`src/rtl/alu_pkg.sv`:
```
// Shared definitions for the ALU sequencer slice.
// Holds the operation codes, the controller state encoding, the default
// operand width and the divide-by-zero quotient constant.
package alu_pkg;

  localparam int WIDTH = 32;

  localparam logic [4:0] OP_ADD = 5'b00011;
  localparam logic [4:0] OP_SUB = 5'b00100;
  localparam logic [4:0] OP_SHR = 5'b00101;
  localparam logic [4:0] OP_SHL = 5'b00110;
  localparam logic [4:0] OP_ROR = 5'b00111;
  localparam logic [4:0] OP_ROL = 5'b01000;
  localparam logic [4:0] OP_AND = 5'b01001;
  localparam logic [4:0] OP_OR  = 5'b01010;
  localparam logic [4:0] OP_MUL = 5'b01110;
  localparam logic [4:0] OP_DIV = 5'b01111;
  localparam logic [4:0] OP_NEG = 5'b10000;
  localparam logic [4:0] OP_NOT = 5'b10001;

  // Quotient reported when the divisor is zero.
  localparam logic [WIDTH-1:0] DIV0_LO = 32'hFFFF_FFFF;

  typedef enum logic [2:0] {
    S_IDLE,
    S_EXEC,
    S_MUL,
    S_DIV,
    S_FIX,
    S_DONE
  } state_t;

endpackage

```
`src/rtl/alu_sequencer_if.sv`:
```
// Request/result bus between the control unit and the ALU sequencer.
//   start, op, a_in, y_in : request from the control unit
//   busy, done, err       : handshake back to the control unit
//   zlo, zhi              : 2*WIDTH result (Z pair)
// master = control unit side, slave = sequencer side.
interface alu_sequencer_if #(
  parameter int WIDTH = alu_pkg::WIDTH
);
  logic             start;
  logic [4:0]       op;
  logic [WIDTH-1:0] a_in;
  logic [WIDTH-1:0] y_in;
  logic             busy;
  logic             done;
  logic             err;
  logic [WIDTH-1:0] zlo;
  logic [WIDTH-1:0] zhi;

  modport master (
    output start, op, a_in, y_in,
    input  busy, done, err, zlo, zhi
  );

  modport slave (
    input  start, op, a_in, y_in,
    output busy, done, err, zlo, zhi
  );
endinterface

```
`src/rtl/alu_muldiv_iter.sv`:
```
// Iterative multiply/divide datapath for the ALU sequencer.
//   clock, clear : clock and asynchronous active-high reset
//   load         : capture operands (y = multiplier/dividend, a = multiplicand/divisor)
//   is_div       : sampled with load, selects restoring division over Booth multiply
//   step         : perform one iteration
//   fix          : select the sign-corrected division result on hi/lo
//   hi, lo       : with fix=0, the product after the current step;
//                  with fix=1, remainder/quotient with signs applied
//   last_iter    : the current step is the final (WIDTH-th) iteration
module alu_muldiv_iter
  import alu_pkg::*;
#(
  parameter int WIDTH = alu_pkg::WIDTH,
  parameter int CNT_W = 6
) (
  input  logic             clock,
  input  logic             clear,
  input  logic             load,
  input  logic             is_div,
  input  logic             step,
  input  logic             fix,
  input  logic [WIDTH-1:0] a,
  input  logic [WIDTH-1:0] y,
  output logic [WIDTH-1:0] hi,
  output logic [WIDTH-1:0] lo,
  output logic             last_iter
);

  logic             mode_div;
  logic [CNT_W-1:0] cnt;

  // Booth state. The high half carries one guard bit so that subtracting
  // a most-negative multiplicand cannot overflow before the shift.
  logic [WIDTH:0]   ph;
  logic [WIDTH-1:0] pl;
  logic             qm;
  logic [WIDTH-1:0] mcand;

  // Restoring division state on operand magnitudes.
  logic [WIDTH-1:0] rem;
  logic [WIDTH-1:0] quo;
  logic [WIDTH-1:0] dvs;
  logic             sy;
  logic             sa;

  logic [WIDTH:0]   sum;
  logic [WIDTH:0]   ph_n;
  logic [WIDTH-1:0] pl_n;
  logic [WIDTH:0]   trial;
  logic             ge;
  logic [WIDTH-1:0] rem_n;
  logic [WIDTH-1:0] quo_n;
  logic [WIDTH-1:0] q_s;
  logic [WIDTH-1:0] r_s;
  logic [WIDTH-1:0] y_mag;
  logic [WIDTH-1:0] a_mag;

  always_comb begin
    sum = ph;
    case ({pl[0], qm})
      2'b01:   sum = ph + {mcand[WIDTH-1], mcand};
      2'b10:   sum = ph - {mcand[WIDTH-1], mcand};
      default: sum = ph;
    endcase
    ph_n = {sum[WIDTH], sum[WIDTH:1]};
    pl_n = {sum[0], pl[WIDTH-1:1]};

    trial = {rem, quo[WIDTH-1]};
    ge    = (trial >= {1'b0, dvs});
    rem_n = ge ? WIDTH'(trial - {1'b0, dvs}) : trial[WIDTH-1:0];
    quo_n = {quo[WIDTH-2:0], ge};

    q_s = (sy ^ sa) ? -quo : quo;
    r_s = sy ? -rem : rem;

    hi = fix ? r_s : ph_n[WIDTH-1:0];
    lo = fix ? q_s : pl_n;

    y_mag = y[WIDTH-1] ? -y : y;
    a_mag = a[WIDTH-1] ? -a : a;
  end

  assign last_iter = (cnt == CNT_W'(WIDTH - 1));

  always_ff @(posedge clock or posedge clear) begin
    if (clear) begin
      mode_div <= 1'b0;
      cnt      <= '0;
      ph       <= '0;
      pl       <= '0;
      qm       <= 1'b0;
      mcand    <= '0;
      rem      <= '0;
      quo      <= '0;
      dvs      <= '0;
      sy       <= 1'b0;
      sa       <= 1'b0;
    end else if (load) begin
      mode_div <= is_div;
      cnt      <= '0;
      ph       <= '0;
      pl       <= y;
      qm       <= 1'b0;
      mcand    <= a;
      rem      <= '0;
      quo      <= y_mag;
      dvs      <= a_mag;
      sy       <= y[WIDTH-1];
      sa       <= a[WIDTH-1];
    end else if (step) begin
      cnt <= cnt + 1'b1;
      if (mode_div) begin
        rem <= rem_n;
        quo <= quo_n;
      end else begin
        ph <= ph_n;
        pl <= pl_n;
        qm <= pl[0];
      end
    end
  end

endmodule

```
`src/rtl/alu_sequencer.sv`:
```
// Multi-cycle ALU controller.
//   clock : system clock, rising edge
//   clear : asynchronous active-high reset
//   bus   : slave side of alu_sequencer_if (start/op/a_in/y_in in,
//           busy/done/err/zlo/zhi out)
// One operation is accepted per start pulse in IDLE. Single-cycle ops
// finish in EXEC; multiply and non-zero divide run in alu_muldiv_iter.
// done pulses for one cycle in DONE with err valid alongside it.
module alu_sequencer
  import alu_pkg::*;
#(
  parameter int WIDTH = alu_pkg::WIDTH,
  parameter int CNT_W = 6
) (
  input logic             clock,
  input logic             clear,
  alu_sequencer_if.slave  bus
);

  state_t           state;
  logic [4:0]       op_r;
  logic [WIDTH-1:0] a_r;
  logic [WIDTH-1:0] y_r;

  logic             md_load;
  logic             md_is_div;
  logic             md_step;
  logic             md_fix;
  logic [WIDTH-1:0] md_hi;
  logic [WIDTH-1:0] md_lo;
  logic             md_last;

  logic [WIDTH-1:0] exec_lo;
  logic [WIDTH-1:0] exec_hi;
  logic             exec_err;
  logic             exec_sext;

  logic             accept;
  logic             a_nz;

  assign accept    = (state == S_IDLE) && bus.start;
  assign a_nz      = (bus.a_in != '0);
  assign md_is_div = (bus.op == OP_DIV);
  assign md_load   = accept && ((bus.op == OP_MUL) || (md_is_div && a_nz));
  assign md_step   = (state == S_MUL) || (state == S_DIV);
  assign md_fix    = (state == S_FIX);

  alu_muldiv_iter #(
    .WIDTH (WIDTH),
    .CNT_W (CNT_W)
  ) u_muldiv (
    .clock     (clock),
    .clear     (clear),
    .load      (md_load),
    .is_div    (md_is_div),
    .step      (md_step),
    .fix       (md_fix),
    .a         (bus.a_in),
    .y         (bus.y_in),
    .hi        (md_hi),
    .lo        (md_lo),
    .last_iter (md_last)
  );

  // Only divide-by-zero and illegal codes reach EXEC without a
  // single-cycle result; multiply never does, so it lands in default.
  always_comb begin
    exec_lo   = '0;
    exec_hi   = '0;
    exec_err  = 1'b0;
    exec_sext = 1'b1;
    case (op_r)
      OP_ADD: exec_lo = y_r + a_r;
      OP_SUB: exec_lo = y_r - a_r;
      OP_SHR: exec_lo = y_r >> 1;
      OP_SHL: exec_lo = y_r << 1;
      OP_ROR: exec_lo = {y_r[0], y_r[WIDTH-1:1]};
      OP_ROL: exec_lo = {y_r[WIDTH-2:0], y_r[WIDTH-1]};
      OP_AND: exec_lo = y_r & a_r;
      OP_OR:  exec_lo = y_r | a_r;
      OP_NEG: exec_lo = -a_r;
      OP_NOT: exec_lo = ~a_r;
      OP_DIV: begin
        exec_lo   = DIV0_LO;
        exec_hi   = y_r;
        exec_err  = 1'b1;
        exec_sext = 1'b0;
      end
      default: begin
        exec_err  = 1'b1;
        exec_sext = 1'b0;
      end
    endcase
    if (exec_sext) exec_hi = {WIDTH{exec_lo[WIDTH-1]}};
  end

  always_ff @(posedge clock or posedge clear) begin
    if (clear) begin
      state    <= S_IDLE;
      op_r     <= '0;
      a_r      <= '0;
      y_r      <= '0;
      bus.busy <= 1'b0;
      bus.done <= 1'b0;
      bus.err  <= 1'b0;
      bus.zlo  <= '0;
      bus.zhi  <= '0;
    end else begin
      case (state)
        S_IDLE: begin
          if (bus.start) begin
            op_r     <= bus.op;
            a_r      <= bus.a_in;
            y_r      <= bus.y_in;
            bus.busy <= 1'b1;
            if (bus.op == OP_MUL)            state <= S_MUL;
            else if (md_is_div && a_nz)      state <= S_DIV;
            else                             state <= S_EXEC;
          end
        end
        S_EXEC: begin
          bus.zlo  <= exec_lo;
          bus.zhi  <= exec_hi;
          bus.err  <= exec_err;
          bus.done <= 1'b1;
          state    <= S_DONE;
        end
        S_MUL: begin
          // hi/lo already reflect the step taken on this edge.
          if (md_last) begin
            bus.zlo  <= md_lo;
            bus.zhi  <= md_hi;
            bus.err  <= 1'b0;
            bus.done <= 1'b1;
            state    <= S_DONE;
          end
        end
        S_DIV: begin
          if (md_last) state <= S_FIX;
        end
        S_FIX: begin
          bus.zlo  <= md_lo;
          bus.zhi  <= md_hi;
          bus.err  <= 1'b0;
          bus.done <= 1'b1;
          state    <= S_DONE;
        end
        S_DONE: begin
          bus.done <= 1'b0;
          bus.err  <= 1'b0;
          bus.busy <= 1'b0;
          state    <= S_IDLE;
        end
        default: state <= S_IDLE;
      endcase
    end
  end

endmodule

```
`src/flat_wrapper.sv`:
```
// flat-port wrapper written by rule: the top's interface ports become plain ports
module alu_sequencer_flat import alu_pkg::*;
#(
  parameter int WIDTH = alu_pkg::WIDTH,
  parameter int CNT_W = 6
)
  (clock, clear, bus_start, bus_op, bus_a_in, bus_y_in, bus_busy, bus_done, bus_err, bus_zlo, bus_zhi);
  alu_sequencer_if #(.WIDTH(WIDTH)) bus_i ();
  input logic clock;
  input logic clear;
  input wire logic [$bits(bus_i.start)-1:0] bus_start;
  input wire logic [$bits(bus_i.op)-1:0] bus_op;
  input wire logic [$bits(bus_i.a_in)-1:0] bus_a_in;
  input wire logic [$bits(bus_i.y_in)-1:0] bus_y_in;
  output wire logic [$bits(bus_i.busy)-1:0] bus_busy;
  output wire logic [$bits(bus_i.done)-1:0] bus_done;
  output wire logic [$bits(bus_i.err)-1:0] bus_err;
  output wire logic [$bits(bus_i.zlo)-1:0] bus_zlo;
  output wire logic [$bits(bus_i.zhi)-1:0] bus_zhi;
  assign bus_i.start = bus_start;
  assign bus_i.op = bus_op;
  assign bus_i.a_in = bus_a_in;
  assign bus_i.y_in = bus_y_in;
  assign bus_busy = bus_i.busy;
  assign bus_done = bus_i.done;
  assign bus_err = bus_i.err;
  assign bus_zlo = bus_i.zlo;
  assign bus_zhi = bus_i.zhi;
  alu_sequencer #(.WIDTH(WIDTH), .CNT_W(CNT_W)) u_core (.clock(clock), .clear(clear), .bus(bus_i));
endmodule
```
`config.mk`:
```
export PLATFORM = asap7
export DESIGN_NAME = alu_sequencer_flat
export DESIGN_NICKNAME = d
export VERILOG_FILES = /design/src/rtl/alu_pkg.sv /design/src/rtl/alu_sequencer_if.sv /design/src/rtl/alu_muldiv_iter.sv /design/src/rtl/alu_sequencer.sv /design/src/flat_wrapper.sv
export SDC_FILE = /design/constraint.sdc
export NUM_CORES = 1
export LEC_CHECK = 0
export BUFFER_PORTS_ARGS = -buffer_cell BUFx2_ASAP7_75t_R
export CAP_MARGIN = 20
export CORE_MARGIN = 1
export CORE_UTILIZATION = 30
export CORNER = WC
export DETAILED_ROUTE_END_ITERATION = 10
export GPL_TIMING_DRIVEN = 0
export PLACE_DENSITY = 0.55
export SLEW_MARGIN = 25
export SYNTH_ARGS = -nofsm -noshare
export SYNTH_HDL_FRONTEND = slang
export SYNTH_SLANG_ARGS = --single-unit
export TNS_END_PERCENT = 50
```
`constraint.sdc`:
```
# times in ps, capacitances in fF
create_clock -name clock -period 2300 [get_ports clock]
set_clock_uncertainty 5 [all_clocks]
set_input_delay 115 -clock clock [delete_from_list [all_inputs] [get_ports clock]]
set_output_delay 115 -clock clock [all_outputs]
set_load 2 [all_outputs]
```
==> results of run 1 <==
[routing by layer]
| layer | GRT usage | part of all wire |
|---|---|---|
| M6 | 0 | 0.000054 |
| M3 | 0.234 | 0.47 |
| M5 | 0.0243 | 0.033 |
| M4 | 0.0328 | 0.12 |
| M7 | 0 | 0.000054 |
| M2 | 0.281 | 0.37 |
[registers in the layout (all words and copies together) (netlist names), 6 cells and up]
register,count
u_core.bus.zhi,32
u_core.u_muldiv.ph,32
u_core.u_muldiv.quo,32
u_core.y_r,32
u_core.u_muldiv.pl,32
u_core.u_muldiv.rem,32
u_core.u_muldiv.cnt,6
u_core.a_r,32
u_core.u_muldiv.dvs,31
u_core.u_muldiv.mcand,32
u_core.bus.zlo,32
[critical path, delay by kind of cell (launching register included)]
family,cells,cell delay (ps)
AOI/OAI and AO/OA,9,403
DFF,1,87
xor gates and xnor gates,1,47
and+or+nand+nor,4,225
buffers and inverters,9,647
adders and majority gates,1,85
[through the flow]
step	cells	util	hold WS, ps	setup WS [ps]	total power (uW)
after floorplan	4249	-	74.0	524	1020
after global placement	4763	0.323	78.9	-208	1190
after detailed placement	4777	0.326	78.4	805	1190
after CTS	4821	0.332	0.481	800	1310
after global routing	4821	0.332	1.52	739	1360
final	4821	0.332	3.58	746	1320
[cells by family (layout without fill, tap and decap cells)]
kind of cell / after synthesis / count (layout) / share of synthesized area
xor+xnor: 352 / 352 / 0.114
buf+inv: 677 / 873 / 0.0822
compound gates: 1347 / 1347 / 0.314
other cells: 1 / 339 / 0.0000885
fa+ha+maj: 75 / 75 / 0.0206
simple gates: 1120 / 1120 / 0.209
flops: 339 / 339 / 0.260
[synthesized netlist by cell type (2+ instances only)]
cell	n	share of area
BUFx2	354	0.052
DFFASRHQNx1	339	0.26
OA21x2	309	0.064
INVx1	308	0.027
NAND2x1	308	0.054
AO21x1	304	0.054
XNOR2x2	274	0.089
OA211x2	182	0.043
AND2x2	179	0.032
OR3x1	138	0.024
OAI21x1	129	0.030
AND3x1	117	0.021
AO32x1	114	0.027
OR2x2	104	0.018
NOR2x1	102	0.018
XOR2x2	78	0.025
MAJx2	70	0.019
AND4x1	64	0.013
AO221x1	59	0.017
AOI21x1	54	0.013
OAI22x1	54	0.016
AOI22x1	34	0.010
AND5x1	26	0.0061
OR4x1	24	0.0050
AO22x1	23	0.0061
NAND3x1	22	0.0071
OR5x1	21	0.0050
AO31x2	20	0.0094
BUFx3	14	0.0025
NOR3x1	14	0.0045
OA31x2	13	0.0058
OA22x2	12	0.0035
OA222x2	11	0.0039
AOI211x1	9	0.0032
AO211x2	6	0.0028
AOI221x1	5	0.0021
FAx1	5	0.0021
AO222x2	3	0.0011
OA221x2	3	0.0014
AO33x2	2	0.00059
[area by class of cell]
| class | count | share of cell area |
|---|---|---|
| multi-input cells | 2894 | 0.597 |
| flip-flops and latches | 339 | 0.236 |
| plain buffers | 369 | 0.0498 |
| tie cells | 339 | 0.0272 |
| repair buffers | 154 | 0.0268 |
| inverters | 308 | 0.0248 |
| well taps | 376 | 0.0201 |
| clock buffers | 27 | 0.0141 |
| clock inverters | 15 | 0.00465 |
[where the power goes]
part	internal, uW	switching [uW]	leakage, uW	total, uW
registers	189	39.4	0.836	230
logic	471	494	5.06	971
clock network	58.9	60.0	0.192	119
total	720	594	6.09	1320
[final timing paths]
check	startpoint	endpoint	slack, ps	cells past startpoint
worst max-delay path	u_core.op_r[2]	u_core.bus.zlo[22]	746	24
worst min register to register	u_core.bus.zhi[6]	u_core.bus.zhi[6]	78	1
worst min-delay path	bus_op[1]	u_core.op_r[1]	4	2
worst max register to register	u_core.op_r[2]	u_core.bus.zlo[22]	746	24
max in group asynchronous	clear	u_core.u_muldiv.mcand[19]	1943	10
min in group asynchronous	clear	u_core.u_muldiv.quo[8]	22	4
==> run_results.csv, run 1 <==
group,metric,value,unit
critical_path,worst-path-max-fanout,10,
floorplanning,start_util,0.301,
route,viasPerCell,8.95,
synth,ys.flop_type,"DFFASRHQNx1",
finish,drive_gt1_frac,0.413,
critical_path,end_kind,"register",
route,wl_m2,6860,um
finish,nets,4506,
critical_path,cp.required,2410,ps
critical_path,crit_arrival,1664,ps
power_and_ir_drop,p_leak,6.09,uW
place,gp_congestion,0.651,
sta,worstMarginPinSlew,227,ps
finish,fillerInstances,8079,
floorplanning,dieWidth,42.6,um
synth,yosysSeqAreaShare,0.260,
critical_path,crit_chain,"BUFx2 > NAND2x1 > OR3x1 > BUFx2 > BUFx2 > BUFx2 > BUFx2 > BUFx2 > BUFx2 > AOI21x1 > FAx1 > INVx1 > AO21x1 > AO221x1 > BUFx2 > AOI21x1 > OR4x1 > AO21x1 > OA21x2 > AO221x1 > XNOR2x2 > AO221x1 > AND4x1 > AO221x1",
global_routing,grt_max_degree,29,
sta,min_period,1554,ps
route,wl_m4,2310,um
finish,final_cell_mix,"495 x BUFx2, 339 x DFFASRHQNx1, 339 x TIEHIx1",
route,wire_per_inst,3.84,um
critical_path,critPathLaunchType,"register",
clocking,clock_path_buffers,3,
critical_path,path_class,"register to register",
power_and_ir_drop,ir_drop,797,uV
place,io_buffers,138,
clocking,cts_hold_buf,2,
route,dr_wl_m3,8720,um
clocking,clk_pin_slew_worst_paths,30,ps
clocking,post_cts_resized,0,
clocking,numClockSinks,339,
synth,postSynthCellCount,3911,
route,wl,18500,um
synth,synth-async-reset-ratio,1.00,
floorplanning,die-area,0.00181,mm^2
finish,post-route-cell-area,545,um^2
synth,synth_area_per_cell,0.126,um^2
global_routing,grt_usage,0.117,
critical_path,cpPeakStageDelay,91,ps
critical_path,cp_common_cell,"BUFx2",
power_and_ir_drop,p_per_area,2420,mW/mm^2
synth,yosys_warnings,1,
place,dp_hpwl,14800,um
clocking,postCtsSetupBuffers,0,
sta,final_hold_viol_count,0,
global_routing,grt_pass1_vias,35200,
sta,slew_headroom,0.290,
floorplanning,core,0.00164,mm^2
synth,synth_area,494,um^2
worst_hold_path,hold_path.class,"primary input to register",
finish,layout_commonest_cell,"BUFx2",
clocking,worstSkewPairLatency,152,ps
route,drt_iter0_drc,1177,
job,maxCapViolations,0,
clocking,cts_buffers,24,
sta,setup_tns,0,ps
outcome,outcome,"finished clean",
sta,slew_viol_final,0,
sta,fmax,644,MHz
route,via_count,43200,
clocking,cts-root-buf,"BUFx8",
route,drc,0,
finish,diodes,0,
floorplanning,chipHeight,42.6,um
finish,multi_input_area,325,um^2
synth,ys_ff_latch,339,
route,antenna_left,0,
global_routing,grt_pass1_wl,25100,um
critical_path,critPathSlowestCell,"BUFx2",
synth,yosysUniqueCellTypes,44,
sta,timing.final.crit_share,0.676,
clocking,cts_tree,"built",
place,place_area,535,um^2
clocking,cts_htree_levels,1,
sta,setup-violations-final,0,
finish,register_area,129,um^2
global_routing,grt-ovfl-total,0,
sta,rsz0062_at_grt,"false",
route,drtPass1Iterations,4,
floorplanning,pin_count,139,
finish,area_delta_synth_final,10.2,%
floorplanning,num_rows,150,
Power figures use the tool's default switching activity.
==> run 2: changes to the inputs <==
--- a/config.mk
+++ b/config.mk
@@ -12,7 +12,7 @@
 export CORNER = WC
 export DETAILED_ROUTE_END_ITERATION = 10
 export GPL_TIMING_DRIVEN = 0
-export PLACE_DENSITY = 0.55
+export PLACE_DENSITY = 0.56
 export SLEW_MARGIN = 25
 export SYNTH_ARGS = -nofsm -noshare
 export SYNTH_HDL_FRONTEND = slang
==> constraint.sdc (replaced) <==
# times in ps, capacitances in fF
create_clock -name clock -period 1290 [get_ports clock]
set_clock_uncertainty 5 [all_clocks]
set_input_delay 64.5 -clock clock [delete_from_list [all_inputs] [get_ports clock]]
set_output_delay 64.5 -clock clock [all_outputs]
set_load 2 [all_outputs]
==> run 2 against run 1 <==
Net effect: the flow now finishes with violations (hold timing); setup slack lost 740 ps; utilization is 0.51 points higher; sequential power rose by 78%; global-route usage is essentially flat; clock power up 86%; critical path depth fell by 4; power is 79% higher; non-clock buffer count up 112; critical endpoint unchanged; largest cell class unchanged.
==> run_results.csv, run 2 (synthesis results as in run 1) <==
group,metric,value,unit
outcome,outcome,"finished, violations left",
outcome,violations,"hold timing",
sta,slew_viol_final,0,
place,place_area,534,um^2
critical_path,critical_path.top_delay_family,"simple AND/OR/NAND/NOR gates",
power_and_ir_drop,intPower,1300,uW
clocking,clock_path_buffers,3,
sta,rsz0062_at_grt,"false",
global_routing,grt_pass1_wl,25100,um
finish,nets,4619,
finish,final_cell_mix,"612 x BUFx2, 339 x DFFASRHQNx1, 339 x TIEHIx1",
sta,setup_tns,0,ps
critical_path,cp_common_cell,"BUFx2",
global_routing,grt_pass1_vias,35300,
critical_path,end_kind,"register",
finish,post-route-cell-area,553,um^2
place,gp_congestion,0.652,
place,dp_hpwl,14600,um
power_and_ir_drop,p_per_area,4270,mW/mm^2
finish,layout_commonest_cell,"BUFx2",
critical_path,cpPeakStageDelay,108,ps
sta,slew_headroom,0.311,
clocking,worstSkewPairLatency,147,ps
sta,hold_ws,-0.160,ps
floorplanning,chipHeight,42.6,um
global_routing,grt-ovfl-total,0,
place,io_buffers,138,
critical_path,worst-path-max-fanout,18,
clocking,cts_tree,"built",
sta,worstMarginPinSlew,220,ps
clocking,numClockSinks,339,
sta,setup-violations-final,0,
clocking,cts_htree_levels,1,
route,viasPerCell,8.88,
critical_path,cp.required,1397,ps
floorplanning,core,0.00164,mm^2
sta,final_hold_viol_count,1,
global_routing,grt_usage,0.117,
critical_path,crit_buf_inv,5,
power_and_ir_drop,p_leak,6.20,uW
sta,timing.final.crit_share,0.995,
floorplanning,dieWidth,42.6,um
power_and_ir_drop,swShare,0.449,
floorplanning,start_util,0.301,
route,drtPass1Iterations,4,
floorplanning,die-area,0.00181,mm^2
power_and_ir_drop,comb_power_share,0.733,
critical_path,critPathSlowestCell,"OR3x4",
sta,layout_setup_ws,6.49,ps
sta,fmax,779,MHz
job,maxCapViolations,0,
route,wl,18500,um
route,wire_per_inst,3.76,um
critical_path,critPathLaunchType,"register",
worst_hold_path,hold_path.class,"primary input to register",
route,via_count,43800,
global_routing,grt_max_degree,42,
power_and_ir_drop,clkPwrFrac,0.094,
power_and_ir_drop,ir_drop,1710,uV
route,antenna_left,0,
critical_path,crit_arrival,1391,ps
power_and_ir_drop,switchingPower,1060,uW
route,drc,0,
finish,drive_gt1_frac,0.428,
route,drt_iter0_drc,1137,
clocking,cts-root-buf,"BUFx8",
floorplanning,pin_count,139,
critical_path,crit_chain,"BUFx2 > NAND2x1 > OR3x4 > BUFx2 > BUFx2 > BUFx2 > AOI21x1 > FAx1 > BUFx2 > AO21x1 > AND4x1 > OR3x1 > OR4x1 > AO21x1 > OA21x2 > AO221x1 > XNOR2x2 > AO221x1 > AND4x1 > AO221x1",
place,pre_cts_ws,-202,ps
clocking,cts_buffers,24,
floorplanning,num_rows,150,
critical_path,path_class,"register to register",
power_and_ir_drop,seqPwrFrac,0.173,
sta,min_period,1284,ps
finish,diodes,0,
finish,area_delta_synth_final,11.9,%
clocking,clk_pin_slew_worst_paths,27,ps
run 2: cell count changes in the layout (fill, tap and decap cells not counted), sizes merged:
cell	change
BUF	+116
INV	-3
OR3	+1
run 2: per-layer routing:
layer	track usage	vias up	wire (um)
M7	0	-	0
M6	0	2	0
M5	0.0247	2	599
M4	0.0343	300	2460
M3	0.232	3416	8700
M2	0.280	25300	6780
M1	-	14800	-
run 2: through the flow:
stage / utilization / instances / total power (uW)
after CTS: 0.337 / 4932 / 2340
after global placement: 0.323 / 4763 / 2110
after detailed placement: 0.325 / 4773 / 2110
final: 0.337 / 4935 / 2360
after floorplan: - / 4249 / 1810
after global routing: 0.337 / 4935 / 2430
run 2: area by class of cell:
type	instances	area [um^2]
sequential	339	129
clock inverter	12	2.36
buffer	366	26.9
clock buffer	31	8.51
fill	8012	1090
tie	339	14.8
inverter	308	13.5
timing repair buffer	269	22.3
tap	376	11.0
multi-input combinational	2895	325
run 2: worst register-to-register path, stage by stage, from the launching register on:
cell and delay [ps]:
DFFASRHQNx1 95, BUFx2 64, NAND2x1 37, OR3x4 109
BUFx2 74, BUFx2 72, BUFx2 72, AOI21x1 48
FAx1 44, BUFx2 51, AO21x1 49, AND4x1 40
OR3x1 47, OR4x1 72, AO21x1 47, OA21x2 49
AO221x1 73, XNOR2x2 53, AO221x1 53, AND4x1 61
AO221x1 36
run 2: path summary, 6_finish.rpt:
path,startpoint,to,slack (ps),cells past startpoint
min in group asynchronous,clear,u_core.a_r[16],16,5
min,bus_a_in[8],u_core.u_muldiv.mcand[8],-0.2,3
max in group asynchronous,clear,u_core.u_muldiv.dvs[23],1047,8
max reg2reg,u_core.op_r[0],u_core.bus.zlo[22],6,20
min reg2reg,u_core.bus.zhi[2],u_core.bus.zhi[2],78,1
max,u_core.op_r[0],u_core.bus.zlo[22],6,20
run 2: what timing repair did:
| action | CTS | global route |
|---|---|---|
| cloned | 0 | 1 |
| endpoints found under the setup margin | 14 | 4 |
| gates resized for setup | 1 | 1 |
| hold endpoints to repair | 226 | 3 |
| setup buffers | 1 | 0 |
| pin swaps | 1 | 1 |
| hold buffers | 118 | 2 |
run 2: power groups by stage:
stage                     Sequential (uW)  Combinational, uW  Clock (uW)
after floorplan                       399               1410           0
after global placement                417               1690           0
after detailed placement              413               1700           0
after CTS                             408               1710         222
after global routing                  414               1780         229
final                                 409               1730         221
==> run 3: changes to the inputs <==
--- a/config.mk
+++ b/config.mk
@@ -5,12 +5,12 @@
 export SDC_FILE = /design/constraint.sdc
 export NUM_CORES = 1
 export LEC_CHECK = 0
-export BUFFER_PORTS_ARGS = -buffer_cell BUFx2_ASAP7_75t_R
 export CAP_MARGIN = 20
 export CORE_MARGIN = 1
 export CORE_UTILIZATION = 30
 export CORNER = WC
 export DETAILED_ROUTE_END_ITERATION = 10
+export DONT_BUFFER_PORTS = 1
 export GPL_TIMING_DRIVEN = 0
 export PLACE_DENSITY = 0.56
 export SLEW_MARGIN = 25
==> run 3 against run 2 <==
Net effect: the run now ends clean; power up 0.23%; non-clock buffer count down 36; register-to-register slack better by 2 ps; critical path depth unchanged; flip-flop and latch count unchanged; clock power about the same; worst hold slack better by 4.5 ps; setup slack better by 2.2 ps; sequential share of layout area up 0.14 points; global-route usage up 0.62 points; maximum frequency up 0.17%.
==> run_results.csv, run 3 (synthesis results as in run 1) <==
group,metric,value,unit
outcome,outcome,"finished clean",
clocking,worstSkewPairLatency,149,ps
route,viasPerCell,8.97,
sta,fmax,780,MHz
floorplanning,pin_count,139,
clocking,clock_path_buffers,3,
clocking,numClockSinks,339,
power_and_ir_drop,ir_drop,1530,uV
finish,layout_commonest_cell,"BUFx2",
power_and_ir_drop,p_per_area,4310,mW/mm^2
finish,nets,4582,
worst_hold_path,hold_path.class,"primary input to register",
clocking,cts_buffers,24,
floorplanning,num_rows,150,
floorplanning,dieWidth,42.6,um
sta,setup-violations-final,0,
finish,final_cell_mix,"575 x BUFx2, 339 x DFFASRHQNx1, 339 x TIEHIx1",
worst_hold_path,hold_path_startpoint,"bus_y_in[1]",
route,wl_m4,2940,um
route,dr_wl_m3,9110,um
global_routing,grt_pass1_wl,26100,um
route,drt_iter0_drc,1298,
critical_path,critPathLaunchType,"register",
sta,final_hold_viol_count,0,
floorplanning,chipHeight,42.6,um
critical_path,crit_arrival,1392,ps
place,io_buffers,0,
global_routing,grt_max_degree,44,
floorplanning,start_util,0.301,
sta,slew_headroom,0.335,
route,drtPass1Iterations,5,
power_and_ir_drop,p_leak,6.14,uW
critical_path,path_class,"register to register",
route,wl_m2,6670,um
global_routing,grt-ovfl-total,0,
route,top_layer_used,"M7",
route,via_count,44000,
sta,hold_ws,4.31,ps
global_routing,grt_pass1_vias,35300,
clocking,cts-root-buf,"BUFx8",
critical_path,crit_path_start,"u_core.op_r[2]",
finish,fin_util,0.335,
global_routing,grt_usage,0.123,
job,maxCapViolations,0,
sta,timing.final.crit_share,0.993,
sta,min_period,1281,ps
critical_path,worst-path-max-fanout,28,
finish,drive_gt1_frac,0.423,
sta,rsz0062_at_grt,"false",
sta,worstMarginPinSlew,213,ps
route,antenna_left,0,
finish,area_delta_synth_final,11.3,%
sta,slew_viol_final,0,
clocking,cts_htree_levels,1,
floorplanning,die-area,0.00181,mm^2
clocking,cts_tree,"built",
place,gp_congestion,0.660,
route,wl,19500,um
route,wire_per_inst,3.97,um
floorplanning,core,0.00164,mm^2
critical_path,cp.required,1401,ps
place,dp_hpwl,14700,um
critical_path,end_kind,"register",
critical_path,r2r-start,"u_core.op_r[2]",
sta,setup_tns,0,ps
route,drc,0,
clocking,clk_pin_slew_worst_paths,25,ps
finish,diodes,0,
[run 3: changes by cell type in the layout (fill, tap and decap cells not counted), sizes merged]
cell / delta
BUF: -35
CKINVDC: -3
INV: +3
OR3: -1
[run 3: worst paths after layout]
kind,endpoint,slack [ps],cells after the start
setup / recovery,u_core.bus.zlo[22],9,20
hold / removal,u_core.u_muldiv.quo[5],4,4
setup reg to reg,u_core.bus.zlo[22],9,20
hold reg to reg,u_core.u_muldiv.ph[3],79,1
max in group asynchronous,u_core.u_muldiv.dvs[29],966,8
min in group asynchronous,u_core.y_r[19],28,5
[run 3: repair_timing]
action	in CTS	in global routing
pin swaps	1	0
gates resized for setup	4	1
setup buffers	1	0
hold buffers	219	3
setup endpoints to repair	14	3
hold endpoints to repair	351	3
[run 3: power by group]
part	switching [uW]	total [uW]	internal (uW)
clock	105	220	115
combinational	886	1740	848
sequential	71.1	410	338
[run 3: critical path: stages, from the launching register on]
cell         delay [ps]
DFFASRHQNx1          84
BUFx2                66
NAND2x1              35
OR3x2                84
BUFx5                77
BUFx2                87
BUFx2                82
AOI21x1              44
FAx1                 47
BUFx3                47
AO21x1               49
AND4x1               42
OR3x1                49
OR4x1                71
AO21x1               44
OA21x2               47
AO221x1              69
XNOR2x2              52
AO221x1              50
AND4x1               60
AO221x1              36
[run 3: area by class of cell]
type                    count  area, um^2
repair buffers            233        19.8
tie cells                 339        14.8
fillers                  8005        1090
multi-input cells        2894         325
inverters                 308        13.5
clock inverters            12        1.63
plain buffers             366        27.0
clock buffers              32        8.62
flip-flops and latches    339         129
well taps                 376        11.0
[run 3: metal layers]
layer | global-route usage | up-vias
M5 | 0.0271 | 10
M2 | 0.278 | 25200
M1 | - | 14700
M4 | 0.0501 | 333
M7 | 0.00149 | -
M3 | 0.246 | 3671
M6 | 0.000340 | 6
[run 3: through the flow]
step,area (um^2),power [uW],setup WS (ps),cells
finish,550,2370,8.70,4899
global route,550,2430,0.0808,4899
CTS,550,2340,8.23,4897
detailed placement,524,2080,-196,4635
global placement,520,2080,-191,4625
floorplan,509,1810,112,4249
